`config.mk`:
```
export PLATFORM = asap7
export DESIGN_NAME = layernorm_feeder_flat
export DESIGN_NICKNAME = d
export VERILOG_FILES = /design/src/rtl/layernorm_feeder_if.sv /design/src/rtl/layernorm_feeder.sv /design/src/flat_wrapper.sv
export SDC_FILE = /design/constraint.sdc
export NUM_CORES = 1
export LEC_CHECK = 0
export ABC_AREA = 1
export BUFFER_PORTS_ARGS = -buffer_cell BUFx2_ASAP7_75t_R
export CAP_MARGIN = 20
export CORE_AREA = 1 1 24.5 24.7
export CORNER = TC
export CTS_BUF_LIST = BUFx4_ASAP7_75t_R
export CTS_CLUSTER_DIAMETER = 5
export DETAILED_ROUTE_END_ITERATION = 10
export DIE_AREA = 0 0 25.5 25.7
export HOLD_SLACK_MARGIN = 5.0
export PLACE_DENSITY_LB_ADDON = 0.3
export SETUP_SLACK_MARGIN = 20.0
export SYNTH_ARGS = -nofsm -noshare
export SYNTH_HDL_FRONTEND = slang
export SYNTH_SLANG_ARGS = --single-unit
```
`constraint.sdc`:
```
# times in ps, capacitances in fF
create_clock -name clk -period 450 [get_ports clk]
set_clock_uncertainty 15 [all_clocks]
set_input_delay 67.5 -clock clk [delete_from_list [all_inputs] [get_ports clk]]
set_output_delay 67.5 -clock clk [all_outputs]
set_load 2 [all_outputs]
```
`src/rtl/layernorm_feeder_if.sv`:
```
// layernorm_feeder_if: command, memory-read and engine-side signals of the
// layer-norm input feeder. The master modport is the feeder itself; the slave
// modport is the environment (command source, memories and engine).
interface layernorm_feeder_if #(
    parameter int BUS_NUM         = 8,
    parameter int DATA_NUM_WIDTH  = 10,
    parameter int SCALA_POS_WIDTH = 5,
    parameter int ADDR_WIDTH      = 8,
    parameter int sig_width       = 7,
    parameter int exp_width       = 8
);
    localparam int FW = sig_width + exp_width + 1;

    logic                          start;
    logic [DATA_NUM_WIDTH-1:0]     start_data_num;
    logic [ADDR_WIDTH-1:0]         start_base_addr;
    logic [SCALA_POS_WIDTH-1:0]    start_in_scale_pos;
    logic [SCALA_POS_WIDTH-1:0]    start_out_scale_pos;
    logic                          busy;
    logic                          done;

    logic                          act_rd_en;
    logic [ADDR_WIDTH-1:0]         act_rd_addr;
    logic [BUS_NUM*8-1:0]          act_rd_data;
    logic                          prm_rd_en;
    logic [ADDR_WIDTH-1:0]         prm_rd_addr;
    logic [BUS_NUM*FW-1:0]         prm_gamma_data;
    logic [BUS_NUM*FW-1:0]         prm_beta_data;

    logic [DATA_NUM_WIDTH-1:0]     ln_data_num;
    logic                          ln_data_num_vld;
    logic [SCALA_POS_WIDTH-1:0]    ln_in_scale_pos;
    logic                          ln_in_scale_pos_vld;
    logic [SCALA_POS_WIDTH-1:0]    ln_out_scale_pos;
    logic                          ln_out_scale_pos_vld;
    logic [BUS_NUM*8-1:0]          ln_fixed_data;
    logic [BUS_NUM-1:0]            ln_fixed_data_vld;
    logic [BUS_NUM*FW-1:0]         ln_gamma;
    logic [BUS_NUM*FW-1:0]         ln_beta;
    logic [BUS_NUM-1:0]            ln_gamma_vld;
    logic [BUS_NUM-1:0]            ln_beta_vld;
    logic                          ln_out_last;

    modport master (
        input  start, start_data_num, start_base_addr,
        input  start_in_scale_pos, start_out_scale_pos,
        output busy, done,
        output act_rd_en, act_rd_addr,
        input  act_rd_data,
        output prm_rd_en, prm_rd_addr,
        input  prm_gamma_data, prm_beta_data,
        output ln_data_num, ln_data_num_vld,
        output ln_in_scale_pos, ln_in_scale_pos_vld,
        output ln_out_scale_pos, ln_out_scale_pos_vld,
        output ln_fixed_data, ln_fixed_data_vld,
        output ln_gamma, ln_beta, ln_gamma_vld, ln_beta_vld,
        input  ln_out_last
    );

    modport slave (
        output start, start_data_num, start_base_addr,
        output start_in_scale_pos, start_out_scale_pos,
        input  busy, done,
        input  act_rd_en, act_rd_addr,
        output act_rd_data,
        input  prm_rd_en, prm_rd_addr,
        output prm_gamma_data, prm_beta_data,
        input  ln_data_num, ln_data_num_vld,
        input  ln_in_scale_pos, ln_in_scale_pos_vld,
        input  ln_out_scale_pos, ln_out_scale_pos_vld,
        input  ln_fixed_data, ln_fixed_data_vld,
        input  ln_gamma, ln_beta, ln_gamma_vld, ln_beta_vld,
        output ln_out_last
    );
endinterface

```
`src/rtl/layernorm_feeder.sv`:
```
// layernorm_feeder: sends the vector configuration to the layer-norm engine,
// streams one activation row as BUS_NUM-lane beats with lane masks, then holds
// off until the engine reports its last output beat.
// Optional feature macro: LN_FEEDER_GAMMA_BETA_EN (also stream gamma/beta
// parameter beats alongside the activation beats).
//
// state  | meaning
// IDLE   | waiting for start; done pulse of the previous command may be out
// CFG    | config valids out, read of beat 0 issued
// STREAM | one read per cycle for beats 1..NBEAT-1
// WAIT   | all reads issued, waiting for the engine's last output beat
module layernorm_feeder #(
    parameter int BUS_NUM         = 8,
    parameter int DATA_NUM_WIDTH  = 10,
    parameter int SCALA_POS_WIDTH = 5,
    parameter int ADDR_WIDTH      = 8,
    parameter int sig_width       = 7,
    parameter int exp_width       = 8
) (
    input  logic               clk,
    input  logic               rst_n,
    layernorm_feeder_if.master bus
);
    localparam int FW  = sig_width + exp_width + 1;
    localparam int DW  = DATA_NUM_WIDTH;
    localparam int SPW = SCALA_POS_WIDTH;
    localparam int AW  = ADDR_WIDTH;

    typedef enum logic [1:0] {S_IDLE, S_CFG, S_STREAM, S_WAIT} state_t;

    state_t                 r_state;
    state_t                 w_state_nxt;

    logic [DW-1:0]          r_data_num;
    logic [AW-1:0]          r_base;
    logic [SPW-1:0]         r_in_pos;
    logic [SPW-1:0]         r_out_pos;
    logic [BUS_NUM-1:0]     r_last_mask;
    logic [DW-1:0]          r_rem;
    logic [DW-1:0]          r_k;
    logic                   r_last_seen;
    logic                   r_done;
    logic                   r_done_busy;
    logic                   r_pend;
    logic [BUS_NUM-1:0]     r_pend_mask;
    logic [BUS_NUM*8-1:0]   r_ln_data;
    logic [BUS_NUM-1:0]     r_ln_vld;

    logic                   w_start_acc;
    logic                   w_start_zero;
    logic [DW:0]            w_nbeat_sum;
    logic [DW:0]            w_nbeat_shf;
    logic [DW-1:0]          w_rem_init;
    logic [DW-1:0]          w_n_m1;
    logic [DW-1:0]          w_lane_idx;
    logic [BUS_NUM-1:0]     w_last_mask;
    logic                   w_exit_wait;
    logic                   w_issue;
    logic                   w_cfg;
    logic                   w_busy;
    logic [AW-1:0]          w_act_addr;

    // The done cycle of a real command still counts as busy, so start is
    // only taken once that cycle has passed.
    assign w_start_acc  = bus.start && (r_state == S_IDLE) && !r_done_busy;
    assign w_start_zero = w_start_acc && (bus.start_data_num == '0);

    // Remaining-read down-counter starts at NBEAT-1 so the terminal count
    // marks the read of the final beat.
    assign w_nbeat_sum  = {1'b0, bus.start_data_num} + (DW+1)'(BUS_NUM - 1);
    assign w_nbeat_shf  = w_nbeat_sum >> $clog2(BUS_NUM);
    assign w_rem_init   = w_nbeat_shf[DW-1:0] - DW'(1);

    // Last beat carries lanes 0..R-1 where R-1 = (N-1) mod BUS_NUM.
    assign w_n_m1       = bus.start_data_num - DW'(1);
    assign w_lane_idx   = w_n_m1 & DW'(BUS_NUM - 1);

    // Lane mask of the final beat, derived from the incoming element count
    always_comb begin
        w_last_mask = '0;
        for (int i = 0; i < BUS_NUM; i++) begin
            w_last_mask[i] = (DW'(i) <= w_lane_idx);
        end
    end

    assign w_exit_wait = (r_state == S_WAIT) && (bus.ln_out_last || r_last_seen);

    // State register
    always_ff @(posedge clk) begin
        if (!rst_n) begin
            r_state <= S_IDLE;
        end else begin
            r_state <= w_state_nxt;
        end
    end

    // Next-state logic
    always_comb begin
        w_state_nxt = r_state;
        case (r_state)
            S_IDLE: begin
                if (w_start_acc && !w_start_zero) begin
                    w_state_nxt = S_CFG;
                end
            end
            S_CFG, S_STREAM: begin
                w_state_nxt = (r_rem == '0) ? S_WAIT : S_STREAM;
            end
            S_WAIT: begin
                if (w_exit_wait) begin
                    w_state_nxt = S_IDLE;
                end
            end
            default: w_state_nxt = S_IDLE;
        endcase
    end

    // State-decoded outputs
    always_comb begin
        w_issue    = (r_state == S_CFG) || (r_state == S_STREAM);
        w_cfg      = (r_state == S_CFG);
        w_busy     = (r_state != S_IDLE) || r_done_busy;
        w_act_addr = w_issue ? (r_base + AW'(r_k)) : '0;
    end

    // Command capture, read index and remaining-read counter
    always_ff @(posedge clk) begin
        if (!rst_n) begin
            r_data_num  <= '0;
            r_base      <= '0;
            r_in_pos    <= '0;
            r_out_pos   <= '0;
            r_last_mask <= '0;
            r_rem       <= '0;
            r_k         <= '0;
        end else if (w_start_acc) begin
            r_data_num  <= bus.start_data_num;
            r_base      <= bus.start_base_addr;
            r_in_pos    <= bus.start_in_scale_pos;
            r_out_pos   <= bus.start_out_scale_pos;
            r_last_mask <= w_last_mask;
            r_rem       <= w_rem_init;
            r_k         <= '0;
        end else if (w_issue) begin
            r_k <= r_k + DW'(1);
            if (r_rem != '0) begin
                r_rem <= r_rem - DW'(1);
            end
        end
    end

    // Early last-beat flag, done pulse and the busy extension over done
    always_ff @(posedge clk) begin
        if (!rst_n) begin
            r_last_seen <= 1'b0;
            r_done      <= 1'b0;
            r_done_busy <= 1'b0;
        end else begin
            if (w_state_nxt == S_IDLE) begin
                r_last_seen <= 1'b0;
            end else if (w_issue && bus.ln_out_last) begin
                r_last_seen <= 1'b1;
            end
            r_done      <= w_start_zero || w_exit_wait;
            r_done_busy <= w_exit_wait;
        end
    end

    // Track which issued read returns next cycle and its lane mask
    always_ff @(posedge clk) begin
        if (!rst_n) begin
            r_pend      <= 1'b0;
            r_pend_mask <= '0;
        end else begin
            r_pend      <= w_issue;
            r_pend_mask <= (r_rem == '0) ? r_last_mask : '1;
        end
    end

    // Register returned activation data onto the engine bus
    always_ff @(posedge clk) begin
        if (!rst_n) begin
            r_ln_data <= '0;
            r_ln_vld  <= '0;
        end else begin
            r_ln_data <= r_pend ? bus.act_rd_data : '0;
            r_ln_vld  <= r_pend ? r_pend_mask : '0;
        end
    end

    assign bus.busy                 = w_busy;
    assign bus.done                 = r_done;
    assign bus.act_rd_en            = w_issue;
    assign bus.act_rd_addr          = w_act_addr;
    assign bus.ln_data_num          = w_cfg ? r_data_num : '0;
    assign bus.ln_data_num_vld      = w_cfg;
    assign bus.ln_in_scale_pos      = w_cfg ? r_in_pos : '0;
    assign bus.ln_in_scale_pos_vld  = w_cfg;
    assign bus.ln_out_scale_pos     = w_cfg ? r_out_pos : '0;
    assign bus.ln_out_scale_pos_vld = w_cfg;
    assign bus.ln_fixed_data        = r_ln_data;
    assign bus.ln_fixed_data_vld    = r_ln_vld;

`ifdef LN_FEEDER_GAMMA_BETA_EN
    logic [BUS_NUM*FW-1:0] r_ln_gamma;
    logic [BUS_NUM*FW-1:0] r_ln_beta;

    // Parameter words follow the same one-cycle return and register stage
    always_ff @(posedge clk) begin
        if (!rst_n) begin
            r_ln_gamma <= '0;
            r_ln_beta  <= '0;
        end else begin
            r_ln_gamma <= r_pend ? bus.prm_gamma_data : '0;
            r_ln_beta  <= r_pend ? bus.prm_beta_data : '0;
        end
    end

    assign bus.prm_rd_en    = w_issue;
    assign bus.prm_rd_addr  = w_issue ? AW'(r_k) : '0;
    assign bus.ln_gamma     = r_ln_gamma;
    assign bus.ln_beta      = r_ln_beta;
    assign bus.ln_gamma_vld = r_ln_vld;
    assign bus.ln_beta_vld  = r_ln_vld;
`else
    // Gamma/beta are loaded by another agent; parameter data is ignored.
    logic w_unused_prm;
    assign w_unused_prm     = ^{bus.prm_gamma_data, bus.prm_beta_data};

    assign bus.prm_rd_en    = 1'b0;
    assign bus.prm_rd_addr  = '0;
    assign bus.ln_gamma     = '0;
    assign bus.ln_beta      = '0;
    assign bus.ln_gamma_vld = '0;
    assign bus.ln_beta_vld  = '0;
`endif

endmodule

```
`src/flat_wrapper.sv`:
```
// flat-port wrapper written by rule: the top's interface ports become plain ports
module layernorm_feeder_flat 
#(
    parameter int BUS_NUM         = 8,
    parameter int DATA_NUM_WIDTH  = 10,
    parameter int SCALA_POS_WIDTH = 5,
    parameter int ADDR_WIDTH      = 8,
    parameter int sig_width       = 7,
    parameter int exp_width       = 8
)
  (clk, rst_n, bus_start, bus_start_data_num, bus_start_base_addr, bus_start_in_scale_pos, bus_start_out_scale_pos, bus_busy, bus_done, bus_act_rd_en, bus_act_rd_addr, bus_act_rd_data, bus_prm_rd_en, bus_prm_rd_addr, bus_prm_gamma_data, bus_prm_beta_data, bus_ln_data_num, bus_ln_data_num_vld, bus_ln_in_scale_pos, bus_ln_in_scale_pos_vld, bus_ln_out_scale_pos, bus_ln_out_scale_pos_vld, bus_ln_fixed_data, bus_ln_fixed_data_vld, bus_ln_gamma, bus_ln_beta, bus_ln_gamma_vld, bus_ln_beta_vld, bus_ln_out_last);
  layernorm_feeder_if #(.BUS_NUM(BUS_NUM), .DATA_NUM_WIDTH(DATA_NUM_WIDTH), .SCALA_POS_WIDTH(SCALA_POS_WIDTH), .ADDR_WIDTH(ADDR_WIDTH), .sig_width(sig_width), .exp_width(exp_width)) bus_i ();
  input  logic clk;
  input  logic rst_n;
  input wire logic [$bits(bus_i.start)-1:0] bus_start;
  input wire logic [$bits(bus_i.start_data_num)-1:0] bus_start_data_num;
  input wire logic [$bits(bus_i.start_base_addr)-1:0] bus_start_base_addr;
  input wire logic [$bits(bus_i.start_in_scale_pos)-1:0] bus_start_in_scale_pos;
  input wire logic [$bits(bus_i.start_out_scale_pos)-1:0] bus_start_out_scale_pos;
  output wire logic [$bits(bus_i.busy)-1:0] bus_busy;
  output wire logic [$bits(bus_i.done)-1:0] bus_done;
  output wire logic [$bits(bus_i.act_rd_en)-1:0] bus_act_rd_en;
  output wire logic [$bits(bus_i.act_rd_addr)-1:0] bus_act_rd_addr;
  input wire logic [$bits(bus_i.act_rd_data)-1:0] bus_act_rd_data;
  output wire logic [$bits(bus_i.prm_rd_en)-1:0] bus_prm_rd_en;
  output wire logic [$bits(bus_i.prm_rd_addr)-1:0] bus_prm_rd_addr;
  input wire logic [$bits(bus_i.prm_gamma_data)-1:0] bus_prm_gamma_data;
  input wire logic [$bits(bus_i.prm_beta_data)-1:0] bus_prm_beta_data;
  output wire logic [$bits(bus_i.ln_data_num)-1:0] bus_ln_data_num;
  output wire logic [$bits(bus_i.ln_data_num_vld)-1:0] bus_ln_data_num_vld;
  output wire logic [$bits(bus_i.ln_in_scale_pos)-1:0] bus_ln_in_scale_pos;
  output wire logic [$bits(bus_i.ln_in_scale_pos_vld)-1:0] bus_ln_in_scale_pos_vld;
  output wire logic [$bits(bus_i.ln_out_scale_pos)-1:0] bus_ln_out_scale_pos;
  output wire logic [$bits(bus_i.ln_out_scale_pos_vld)-1:0] bus_ln_out_scale_pos_vld;
  output wire logic [$bits(bus_i.ln_fixed_data)-1:0] bus_ln_fixed_data;
  output wire logic [$bits(bus_i.ln_fixed_data_vld)-1:0] bus_ln_fixed_data_vld;
  output wire logic [$bits(bus_i.ln_gamma)-1:0] bus_ln_gamma;
  output wire logic [$bits(bus_i.ln_beta)-1:0] bus_ln_beta;
  output wire logic [$bits(bus_i.ln_gamma_vld)-1:0] bus_ln_gamma_vld;
  output wire logic [$bits(bus_i.ln_beta_vld)-1:0] bus_ln_beta_vld;
  input wire logic [$bits(bus_i.ln_out_last)-1:0] bus_ln_out_last;
  assign bus_i.start = bus_start;
  assign bus_i.start_data_num = bus_start_data_num;
  assign bus_i.start_base_addr = bus_start_base_addr;
  assign bus_i.start_in_scale_pos = bus_start_in_scale_pos;
  assign bus_i.start_out_scale_pos = bus_start_out_scale_pos;
  assign bus_busy = bus_i.busy;
  assign bus_done = bus_i.done;
  assign bus_act_rd_en = bus_i.act_rd_en;
  assign bus_act_rd_addr = bus_i.act_rd_addr;
  assign bus_i.act_rd_data = bus_act_rd_data;
  assign bus_prm_rd_en = bus_i.prm_rd_en;
  assign bus_prm_rd_addr = bus_i.prm_rd_addr;
  assign bus_i.prm_gamma_data = bus_prm_gamma_data;
  assign bus_i.prm_beta_data = bus_prm_beta_data;
  assign bus_ln_data_num = bus_i.ln_data_num;
  assign bus_ln_data_num_vld = bus_i.ln_data_num_vld;
  assign bus_ln_in_scale_pos = bus_i.ln_in_scale_pos;
  assign bus_ln_in_scale_pos_vld = bus_i.ln_in_scale_pos_vld;
  assign bus_ln_out_scale_pos = bus_i.ln_out_scale_pos;
  assign bus_ln_out_scale_pos_vld = bus_i.ln_out_scale_pos_vld;
  assign bus_ln_fixed_data = bus_i.ln_fixed_data;
  assign bus_ln_fixed_data_vld = bus_i.ln_fixed_data_vld;
  assign bus_ln_gamma = bus_i.ln_gamma;
  assign bus_ln_beta = bus_i.ln_beta;
  assign bus_ln_gamma_vld = bus_i.ln_gamma_vld;
  assign bus_ln_beta_vld = bus_i.ln_beta_vld;
  assign bus_i.ln_out_last = bus_ln_out_last;
  layernorm_feeder #(.BUS_NUM(BUS_NUM), .DATA_NUM_WIDTH(DATA_NUM_WIDTH), .SCALA_POS_WIDTH(SCALA_POS_WIDTH), .ADDR_WIDTH(ADDR_WIDTH), .sig_width(sig_width), .exp_width(exp_width)) u_core (.clk(clk), .rst_n(rst_n), .bus(bus_i));
endmodule
```
Word-level counts from Yosys, hierarchy flattened
Cells that the tools add are included.
{"block": "op_classes", "muxes": 12, "n_addsub": 6, "bitwise_logic": 1, "magnitude_cmp": 7, "eq_ne": 3, "reduce_logical": 25}
{"operator": "10-bit 2-to-1 mux", "count": 4}
{"operator": "10-bit logical NOT", "count": 2}
{"operator": "8-bit 2-to-1 mux", "count": 2}
{"operator": "3-bit <= comparator (first input constant)", "count": 4}
{"operator": "10-bit by 3-bit adder with 11-bit output (second input constant)", "count": 1}
{"operator": "10-bit by 1-bit adder with 10-bit output (second input constant)", "count": 1}
{"operator": "5-bit 2-to-1 mux", "count": 2}
{"operator": "10-bit nonzero test", "count": 1}
{"operator": "10-bit by 1-bit subtractor with 10-bit output (second input constant)", "count": 1}
{"operator": "8-bit by 1-bit subtractor with 9-bit output (second input constant)", "count": 1}
{"operator": "8-bit adder", "count": 1}
{"operator": "2-bit by 3-bit <= comparator with 1-bit output (first input constant)", "count": 2}
{"operator": "1-bit logical AND", "count": 6}
{"operator": "2-bit case mux with 3 select lines", "count": 1}
{"operator": "2-bit nonzero test", "count": 3}
{"operator": "2-bit OR reduction", "count": 3}
{"operator": "2-bit == test (second input constant)", "count": 2}
{"operator": "2-bit logical NOT", "count": 2}
{"operator": "1-bit logical OR", "count": 4}
{"operator": "2-bit 2-to-1 mux", "count": 2}
{"operator": "2-bit AND reduction", "count": 2}
{"operator": "1-bit by 3-bit <= comparator with 1-bit output (first input constant)", "count": 1}
{"operator": "3-bit by 1-bit subtractor with 3-bit output (second input constant)", "count": 1}
{"operator": "2-bit by 1-bit == test with 1-bit output (second input constant)", "count": 1}
{"operator": "3 further kinds", "count": 4}
{"block": "totals", "ff_bits": 142, "output_inout_bits": 387, "input_bits": 352}

Longest topological paths before layout
Gate-level depths: netlist (run 1).
{"block": "logic_depth", "ltp_word": 10, "ltp_mapped": 11, "mapped_depth_nobuf": 10}

Worst setup path after synthesis (run 1)
No wires, ideal clock.
{"block": "synth_timing", "kind": "register to output", "startpoint": "register u_core.r_k[0]", "endpoint": "output port bus_act_rd_addr[6]", "required_time_ps": 367.5, "arrival_ps": 299.3, "path_buffers": 0, "stages_incl_launch_ff": 11, "setup_slack_ps": 68.2, "cell_sequence": "DFFHQNx1 -> INVx1 -> NAND2x1 -> OA21x2 -> OAI22x1 -> FAx1 -> NOR2x1 -> OR3x1 -> OA21x2 -> XOR2x2 -> NOR2x1"}
{"block": "synth_via", "elab_chain_cells": 2}
{"item": "start: declaration", "line": "layernorm_feeder.sv:40", "rtl": "logic [DW-1:0] r_k;"}
{"item": "start signal: assignment", "line": "layernorm_feeder.sv:145", "rtl": "r_k <= r_k + DW'(1);"}
{"item": "8-bit adder", "line": "layernorm_feeder.sv:123", "rtl": "w_act_addr = w_issue ? (r_base + AW'(r_k)) : '0;"}
{"item": "8-bit 2-to-1 mux", "line": "layernorm_feeder.sv:123"}
{"item": "end: declaration", "line": "flat_wrapper.sv:23", "rtl": "output wire logic [$bits(bus_i.act_rd_addr)-1:0] bus_act_rd_addr;"}
Every way passes these cells.

Worst setup path in the final report (run 1)
{"block": "layout_timing", "startpoint": "register u_core.r_base[0]", "endpoint": "output port bus_act_rd_addr[6]"}
{"block": "layout_via", "elab_chain_cells": 2}
{"item": "start: declaration", "line": "layernorm_feeder.sv:35", "rtl": "logic [AW-1:0] r_base;"}
{"item": "start signal: assignment", "line": "layernorm_feeder.sv:138", "rtl": "r_base <= bus.start_base_addr;"}
{"item": "8-bit adder", "line": "layernorm_feeder.sv:123"}
{"item": "8-bit 2-to-1 mux", "line": "layernorm_feeder.sv:123"}
Every way passes these cells.

==> results by group, run 1 <==
Synthesis
  – Synth cell types: 38
  – Compound-Gate Fraction of Synth Area: 11.6%
  – Post-synthesis adder-cell area fraction: 0.509%
  – Largest family of logic cells by synthesized area: buffers and inverters
  – Synth Cell Area: 106 sq um
  – FF+latch count, synth: 140
  – Simple-gate share of the synthesized area: 18.1%
  – Xor-xnor portion of the synthesized cell area: 2.42%
  – Syn avg cell area: 0.112 sq um
  – Register area share after synthesis: 38.5%
  – YS warnings: 1
  – Cells after Synth: 947

Worst setup path
  – Worst reg2reg endpoint: u_core.r_k[5]
  – CP Data Required Time: 368 ps
  – Path depth of the worst reg2reg path: 6
  – Endpoint class of the critical path: primary output
  – RR Startpoint: u_core.r_state[1]
  – Worst R2R Setup Slack: 121 ps
  – Critical path arrival: 392 ps
  – WS Path Type: reg2out
  – Crit start category: flop
  – Top fanout value on the critical path: 2

Clocking
  – H-tree levels: 4
  – CTS tree: built
  – Cts bufs inserted: 17
  – Sink Count: 140
  – Clk root buf: BUFx4
  – Maximum clock path buffer count: 2
  – CTS clock-pin slew for the worst setup and hold paths: 27 ps
  – Skew-Pair Late Insertion Delay: 83 ps

Routing
  – Initial DRC Count: 68
  – Avg WL per Cell: 1.73 microns
  – Post-DRT Antenna Nets: 0
  – Pre-antenna DRT Iters: 4
  – Via/cell ratio: 5.06
  – Vias: 7665
  – Routed WL: 2620 microns
  – DRC errors left: 0

Global routing
  – Largest net degree at the start of global routing: 49
  – Vias in the first global route: 7623
  – GRT overflow: 0
  – Gr usage total: 4.77%
  – First-pass GRT wire length: 3860 microns

Floorplan
  – Chip Height: 25.7 microns
  – Die span in x: 25.5 microns
  – Top-Level Pins: 739
  – Initial Utilization: 19.3%
  – Die area: 655 sq um
  – Core area: 551 sq um
  – FP Rows: 87

Timing
  – Post-layout minimum cycle time: 474 ps
  – Hold Slack: 16.3 ps
  – Final setup violation count: 1
  – Max_slew headroom: 59.5%
  – Fin. max-slew vios: 0
  – Worst Tran Pin Value: 130 ps
  – Unrepaired setup endpoints after global routing: true
  – Worst Slack Setup Final: -24.1 ps
  – Final hold violations: 0
  – Peak Freq: 2.11 GHz
  – Period utilization: 105%

Placed design
  – Post-place setup slack: 26.3 ps
  – PortBufs: 201
  – Post-DP HPWL: 1970 microns
  – GPL Wtd Cong: 0.529
  – Inst Count DP: 1293

Hold path
  – Worst Hold End: u_core.bus.ln_fixed_data[35]
  – Hold path start: bus_act_rd_data[35]
  – HP Class: in2reg
  – Hold Path Stages: 4

Status
  – Outcome: finished, violations left
  – Failing checks: negative setup slack

Power and ir drop
  – LEAKAGE: 105 nW
  – Maximum vdd drop: 1.58 mV
  – Total Power: 0.000959 W
  – PD cells: 7230 nW/um^2

Layout
  – Fraction of layout cells with a size suffix above 1: 37.7%
  – Most frequent cells in the layout: 381 x BUFx2, 281 x TIELOx1, 151 x INVx1, 140 x DFFHQNx1, 88 x AND3x1
  – # diodes: 0
  – Finished Layout Cells: 1515
  – Final core utilization: 24.1%
  – Syn-to-layout area delta: 25.1%
  – # nets final: 1683
  – Most common cell after layout, fill and taps aside: BUFx2

Run
  – MaxCap Viol Count: 0
-- final cells by class --
class,instances,area [sq um]
tie cells,281,12.3
clock inverters,13,1.36
inverters,159,7.13
repair buffers,400,29.5
flip-flops and latches,140,40.8
multi-input cells,330,34.7
fillers,2449,418
well taps,174,5.07
clock buffers,18,1.84
-- synth_stat cells (all sizes together) --
cell type	n	share of area (%)
MAJ	1	0.12
AOI21	20	2.2
NOR3	4	0.73
OA21	18	1.7
OAI22	1	0.14
DFFHQN	140	38
OR2	6	0.49
TIELO	1	0.041
XNOR2	6	0.91
BUF	317	22
AOI211	1	0.16
AND3	89	7.5
AO32	4	0.44
NAND3	1	0.15
OR4	2	0.19
AO21	13	1.1
XOR2	10	1.5
FA	2	0.38
AND4	2	0.21
OAI21	15	1.6
AO22	31	3.8
INV	159	6.7
OR3	4	0.33
AND2	13	1.1
AOI22	1	0.14
AO221	2	0.27
NOR2	53	4.5
NAND2	31	2.9
-- report_power, final --
part,internal [W],switching (W)
sequential,0.000418,0.0000198
clock,0.0000859,0.000155
combinational,0.000118,0.000163
total,0.000621,0.000338
-- what timing repair did --
action                                  in CTS  in global routing
hold buffers                               175                  9
endpoints found under the hold margin       94                  9
pin swaps                                    6                  3
resized for setup                            6                  1
setup buffers                                6                  1
endpoints found under the setup margin       6                  5
-- critical path: stages (launching register included) --
cell,delay [ps]
DFFHQNx1,60
INVx1,16
NAND2x1,16
OA21x2,25
OAI22x1,16
FAx1,36
NOR2x1,24
OR3x1,31
OA21x2,19
XOR2x2,33
NOR2x1,9
BUFx3,23
-- cell families (layout without fill, tap and decap cells) --
kind of cell | count (synthesis) | after routing
AOI/OAI and AO/OA | 106 | 106
xor gates and xnor gates | 16 | 16
adders and majority gates | 3 | 3
buffers and inverters | 476 | 590
DFF | 140 | 140
other | 1 | 281
and+or+nand+nor | 205 | 205
-- flip-flops by register name (all words and copies together) (netlist names), 8 cells and up --
name and cells:
u_core.r_k 8, u_core.bus.ln_fixed_data 64, u_core.bus.ln_fixed_data_vld 8, u_core.r_data_num 10, u_core.r_rem 10, u_core.r_pend_mask 8, u_core.r_base 8, u_core.r_last_mask 8
-- per-layer routing --
metal	GRT usage, %	part of all wire (%)	routed length [microns]	vias up
M3	8.61	43	1110	621
M1	-	-	-	3111
M6	0	0	0	0
M5	2.75	8.4	220	0
M7	0	0	0	-
M2	9.23	36	933	3630
M4	3.11	13	350	303
-- how the worst max path moves through the flow --
stage | from | to | slack, ps | cells past startpoint
6_report | u_core.r_base[0] | bus_act_rd_addr[6] | -24 | 11
5_1_grt | u_core.r_base[0] | bus_act_rd_addr[6] | -53 | 11
4_1_cts | u_core.r_base[0] | bus_act_rd_addr[6] | -34 | 11
3_5_place_dp | u_core.r_k[0] | bus_act_rd_addr[6] | 26 | 11
3_3_place_gp | u_core.r_k[0] | bus_act_rd_addr[6] | 27 | 11
2_1_floorplan | u_core.r_k[0] | bus_act_rd_addr[6] | 68 | 10
-- stage by stage --
stage                     TNS (ps)  area, sq um
after floorplan                  0          118
after global placement           0          115
after detailed placement         0          115
after CTS                    -33.8          132
after global routing         -61.2          133
final                        -24.1          133
(Power assumes the default switching activity.)
==> run 2, diff against run 1 <==
Settings changed: SKIP_CTS_REPAIR_TIMING from default to 1.
==> run 2 against run 1 <==
Compared with the run above:
- the flow still finishes with violations (negative setup slack)
- sequential cell count unchanged
- register-to-register slack better by 2 ps
- first-iteration DRC count increased by 43%
- clock power about the same
- worst setup slack got worse by 9.0 ps
- die area unchanged
- clock-buffer cell count stayed put
- power about the same
- sequential share of layout area about the same
- global-route usage fell by 0.21 points
- non-clock buffer count up 1
- combinational power is essentially flat
- critical endpoint unchanged
- largest power group unchanged
- highest routed layer unchanged
==> results by group, run 2 (same netlist as run 1, synthesis figures left out) <==
Layout
  – # nets final: 1684
  – # diodes: 0
  – Syn-to-layout area delta: 25.2%
  – Most frequent cells in the layout: 383 x BUFx2, 281 x TIELOx1, 151 x INVx1, 140 x DFFHQNx1, 88 x AND3x1
  – Max reg flops: 64
  – Final core utilization: 24.1%
  – Finished Layout Cells: 1516
  – Fraction of layout cells with a size suffix above 1: 37.9%
  – Most common cell after layout, fill and taps aside: BUFx2

Global routing
  – Vias in the first global route: 6747
  – First-pass GRT wire length: 3630 microns
  – Gr usage total: 4.56%
  – Largest net degree at the start of global routing: 49
  – GRT overflow: 0

Power and ir drop
  – PD cells: 7220 nW/um^2
  – Maximum vdd drop: 1.59 mV
  – LEAKAGE: 105 nW

Floorplan
  – Die span in x: 25.5 microns
  – FP Rows: 87
  – Initial Utilization: 19.3%
  – Core area: 551 sq um
  – Chip Height: 25.7 microns
  – Top-Level Pins: 739
  – Die area: 655 sq um

Timing
  – Setup TNS: -33.1 ps
  – Final hold violations: 0
  – Fin. max-slew vios: 0
  – Unrepaired setup endpoints after global routing: true
  – Max_slew headroom: 57.8%
  – Post-layout minimum cycle time: 483 ps
  – Worst Slack Setup Final: -33.1 ps
  – Period utilization: 107%
  – Peak Freq: 2.07 GHz
  – Worst Tran Pin Value: 135 ps
  – Final setup violation count: 1

Clocking
  – CTS tree: built
  – Skew-Pair Late Insertion Delay: 83 ps
  – Sink Count: 140
  – Clk root buf: BUFx4
  – Maximum clock path buffer count: 2
  – Cts bufs inserted: 17
  – H-tree levels: 4
  – CTS clock-pin slew for the worst setup and hold paths: 28 ps

Placed design
  – GPL Wtd Cong: 0.529
  – Post-place setup slack: 26.3 ps
  – Post-DP HPWL: 1970 microns
  – PortBufs: 201
  – Inst Count DP: 1293

Routing
  – Vias: 7659
  – DRC errors left: 0
  – Post-DRT Antenna Nets: 0
  – Pre-antenna DRT Iters: 4
  – Initial DRC Count: 97
  – Routed WL: 2610 microns
  – Avg WL per Cell: 1.72 microns
  – Via/cell ratio: 5.05

Worst setup path
  – Top fanout value on the critical path: 3
  – CP Data Required Time: 368 ps
  – Crit path max-delay cell type: DFFHQNx1
  – Critical path arrival: 401 ps
  – Worst path max stage delay: 69 ps
  – Endpoint class of the critical path: primary output
  – RR Startpoint: u_core.r_state[1]
  – Setup crit start: u_core.r_k[0]
  – Worst R2R Setup Slack: 123 ps
  – Worst reg2reg endpoint: u_core.r_k[5]
  – CP Cell Sequence: INVx2 -> NAND2x2 -> OA21x2 -> OAI22x1 -> FAx1 -> NOR2x1 -> OR3x1 -> OA21x2 -> XOR2x2 -> NOR2x1 -> BUFx3
  – Crit start category: flop
  – Path depth of the worst reg2reg path: 6
  – WS Path Type: reg2out

Hold path
  – Worst Hold End: u_core.bus.ln_fixed_data[3]
  – Hold path start: bus_act_rd_data[3]
  – Hold Path Stages: 4
  – HP Class: in2reg

Status
  – Failing checks: negative setup slack
  – Outcome: finished, violations left

Run
  – MaxCap Viol Count: 0
-- run 2: cell types whose count changed in the layout (fill, tap and decap cells not counted), sizes merged --
cell	change
BUF	+1
-- run 2: report_power, final --
group	internal [W]	total [W]	switching [W]	leakage, nW
Clock	0.0000859	0.000241	0.000155	3.49
Combinational	0.000118	0.000281	0.000163	70.8
Sequential	0.000418	0.000438	0.0000201	31.1
Total	0.000621	0.000959	0.000338	105
-- run 2: worst max-delay path by stage --
stage,cells past startpoint,slack [ps],endpoint
floorplan,10,68,bus_act_rd_addr[6]
global placement,11,27,bus_act_rd_addr[6]
detailed placement,11,26,bus_act_rd_addr[6]
CTS,11,-74,bus_act_rd_addr[6]
global route,11,-60,bus_act_rd_addr[6]
finish,11,-33,bus_act_rd_addr[6]
-- run 2: critical path: cells and delay by family (launching register included) --
family / cells / cell delay [ps]
and+or+nand+nor: 4 / 79
buffers and inverters: 2 / 40
AOI/OAI and AO/OA: 3 / 60
adders and majority gates: 1 / 35
xor gates and xnor gates: 1 / 33
DFF: 1 / 69
-- run 2: stage by stage --
| step | hold slack [ps] | area [sq um] | power, W |
|---|---|---|---|
| 5_1_grt | 5.04 | 133 | 0.00100 |
| 6_report | 16.3 | 133 | 0.000959 |
| 3_5_place_dp | 38.6 | 115 | 0.000706 |
| 4_1_cts | -25.9 | 119 | 0.000943 |
| 3_3_place_gp | 39.0 | 115 | 0.000705 |
| 2_1_floorplan | 36.9 | 118 | 0.000704 |
-- run 2: per-layer routing --
metal	GRT usage [%]	vias up	share of wire, %	wire [microns]
M4	3.27	295	13	349
M2	9.07	3639	36	937
M6	0	0	0	0
M3	7.56	612	42	1100
M7	0	-	0	0
M1	-	3113	-	-
M5	2.98	0	8.5	223
-- run 2: layout make-up --
type	instances	area (sq um)
tie	281	12.3
tap	174	5.07
multi-input combinational	330	34.7
clock buffer	18	1.84
fill	2448	418
clock inverter	13	1.36
timing repair buffer	401	29.6
sequential	140	40.8
inverter	159	7.13
==> run 3, diff against run 2 <==
Settings changed: MAX_ROUTING_LAYER from default to M5.
==> run 3 against run 2 <==
Compared with the run above:
- the run still ends with negative setup slack unresolved
- sequential cell count is the same
- utilization is the same
- global-route usage grew 1.4 points
- worst hold slack lost 0.72 ps
- die area is the same
- clock-buffer cell count is the same
- first-iteration DRC count grew 11%
- sequential share of layout area is the same
- maximum frequency is essentially flat
- worst setup slack is essentially flat
- critical endpoint unchanged
==> results by group, run 3 (same netlist as run 1, synthesis figures left out) <==
Clocking
  – Cts bufs inserted: 17
  – Sink Count: 140
  – CTS clock-pin slew for the worst setup and hold paths: 28 ps
  – H-tree levels: 4
  – Skew-Pair Late Insertion Delay: 83 ps
  – Clk root buf: BUFx4
  – Maximum clock path buffer count: 2
  – CTS tree: built

Placed design
  – GPL Wtd Cong: 0.565
  – Inst Count DP: 1293
  – Post-place setup slack: 26.2 ps
  – Post-DP HPWL: 1970 microns
  – PortBufs: 201

Status
  – Failing checks: negative setup slack
  – Outcome: finished, violations left

Worst setup path
  – Top fanout value on the critical path: 3
  – Crit path max-delay cell type: DFFHQNx1
  – Worst path max stage delay: 69 ps
  – Crit start category: flop
  – RR Startpoint: u_core.r_state[1]
  – CP Cell Sequence: INVx2 -> NAND2x2 -> OA21x2 -> OAI22x1 -> FAx1 -> NOR2x1 -> OR3x1 -> OA21x2 -> XOR2x2 -> NOR2x1 -> BUFx3
  – Worst R2R Setup Slack: 123 ps
  – CP Data Required Time: 368 ps
  – Path depth of the worst reg2reg path: 6
  – WS Path Type: reg2out
  – Crit path capture: bus_act_rd_addr[6]
  – Setup crit start: u_core.r_k[0]
  – Critical path arrival: 401 ps
  – Endpoint class of the critical path: primary output
  – Worst reg2reg endpoint: u_core.r_k[5]

Floorplan
  – Initial Utilization: 19.3%
  – Die span in x: 25.5 microns
  – Chip Height: 25.7 microns
  – Top-Level Pins: 739
  – Core area: 551 sq um
  – FP Rows: 87
  – Die area: 655 sq um

Global routing
  – Gr usage total: 5.94%
  – Vias in the first global route: 6761
  – First-pass GRT wire length: 3630 microns
  – Largest net degree at the start of global routing: 49
  – GRT overflow: 0

Timing
  – Final hold violations: 0
  – Post-layout minimum cycle time: 483 ps
  – Worst Tran Pin Value: 136 ps
  – Fin. max-slew vios: 0
  – Final setup violation count: 1
  – Worst Slack Setup Final: -33.1 ps
  – Peak Freq: 2.07 GHz
  – Period utilization: 107%
  – Unrepaired setup endpoints after global routing: true
  – Max_slew headroom: 57.5%

Layout
  – Fraction of layout cells with a size suffix above 1: 37.9%
  – Syn-to-layout area delta: 25.2%
  – # nets final: 1684
  – Most common cell after layout, fill and taps aside: BUFx2
  – Max reg flops: 64
  – # diodes: 0
  – Most frequent cells in the layout: 383 x BUFx2, 281 x TIELOx1, 151 x INVx1, 140 x DFFHQNx1, 88 x AND3x1
  – Finished Layout Cells: 1516

Run
  – MaxCap Viol Count: 0

Routing
  – Pre-antenna DRT Iters: 3
  – DRT M2 WL: 963 microns
  – Post-DRT Antenna Nets: 0
  – DRC errors left: 0
  – Vias: 7650
  – Via/cell ratio: 5.05
  – Initial DRC Count: 108
  – Routed WL: 2600 microns
  – Uppermost layer routed: M5
  – Avg WL per Cell: 1.72 microns
  – M3 wire length: 1080 microns
  – DR WL M4: 324 microns

Power and ir drop
  – LEAKAGE: 105 nW
  – PD cells: 7220 nW/um^2
  – Maximum vdd drop: 1.58 mV

Hold path
  – Hold path start: bus_act_rd_data[3]
  – HP Class: in2reg
-- run 3: cell counts in the layout (fill, tap and decap cells not counted) --
Identical to the previous run, type by type.
-- run 3: worst min-delay path by stage --
stage | to | slack (ps) | depth (start not counted)
floorplan | u_core.r_last_seen | 37 | 1
global placement | u_core.r_last_seen | 39 | 1
detailed placement | u_core.r_last_seen | 39 | 1
CTS | u_core.bus.ln_fixed_data[33] | -26 | 2
global route | u_core.bus.ln_fixed_data[33] | 5 | 4
finish | u_core.bus.ln_fixed_data[3] | 16 | 4
-- run 3: power breakdown --
group	switching, W	internal (W)	leakage (nW)
Sequential	0.0000201	0.000418	31.1
Clock	0.000155	0.0000859	3.49
Combinational	0.000163	0.000118	70.8
Total	0.000338	0.000621	105
-- run 3: layout make-up --
class / instances / area (sq um)
inverter: 159 / 7.13
clock inverter: 13 / 1.36
fill: 2451 / 418
tap: 174 / 5.07
timing repair buffer: 401 / 29.6
clock buffer: 18 / 1.84
multi-input combinational: 330 / 34.7
sequential: 140 / 40.8
tie: 281 / 12.3
-- run 3: worst max-delay path, delay by kind of cell (launching register included) --
family,cells,cell delay (ps)
AND/OR/NAND/NOR,4,79
flip-flops,1,69
AO/OA/AOI/OAI,3,60
buffers and inverters,2,40
adder cells (fa/ha/maj),1,35
XOR/XNOR,1,33
-- run 3: stage by stage --
stage | power [W] | utilization, % | TNS, ps | hold slack, ps | instance area (sq um)
final | 0.000959 | 24.1 | -33.1 | 15.6 | 133
after global routing | 0.00100 | 24.1 | -87.0 | 5.08 | 133
after CTS | 0.000943 | 21.5 | -87.2 | -26.0 | 119
after detailed placement | 0.000706 | 21.0 | 0 | 38.6 | 115
after global placement | 0.000705 | 21.0 | 0 | 39.0 | 115
after floorplan | 0.000704 | - | 0 | 36.9 | 118
-- run 3: routing by layer --
| layer | vias up | global-route usage, % |
|---|---|---|
| M2 | 3629 | 9.23 |
| M5 | 0 | 3.00 |
| M7 | - | - |
| M3 | 604 | 7.57 |
| M6 | 0 | - |
| M1 | 3114 | - |
| M4 | 303 | 3.06 |
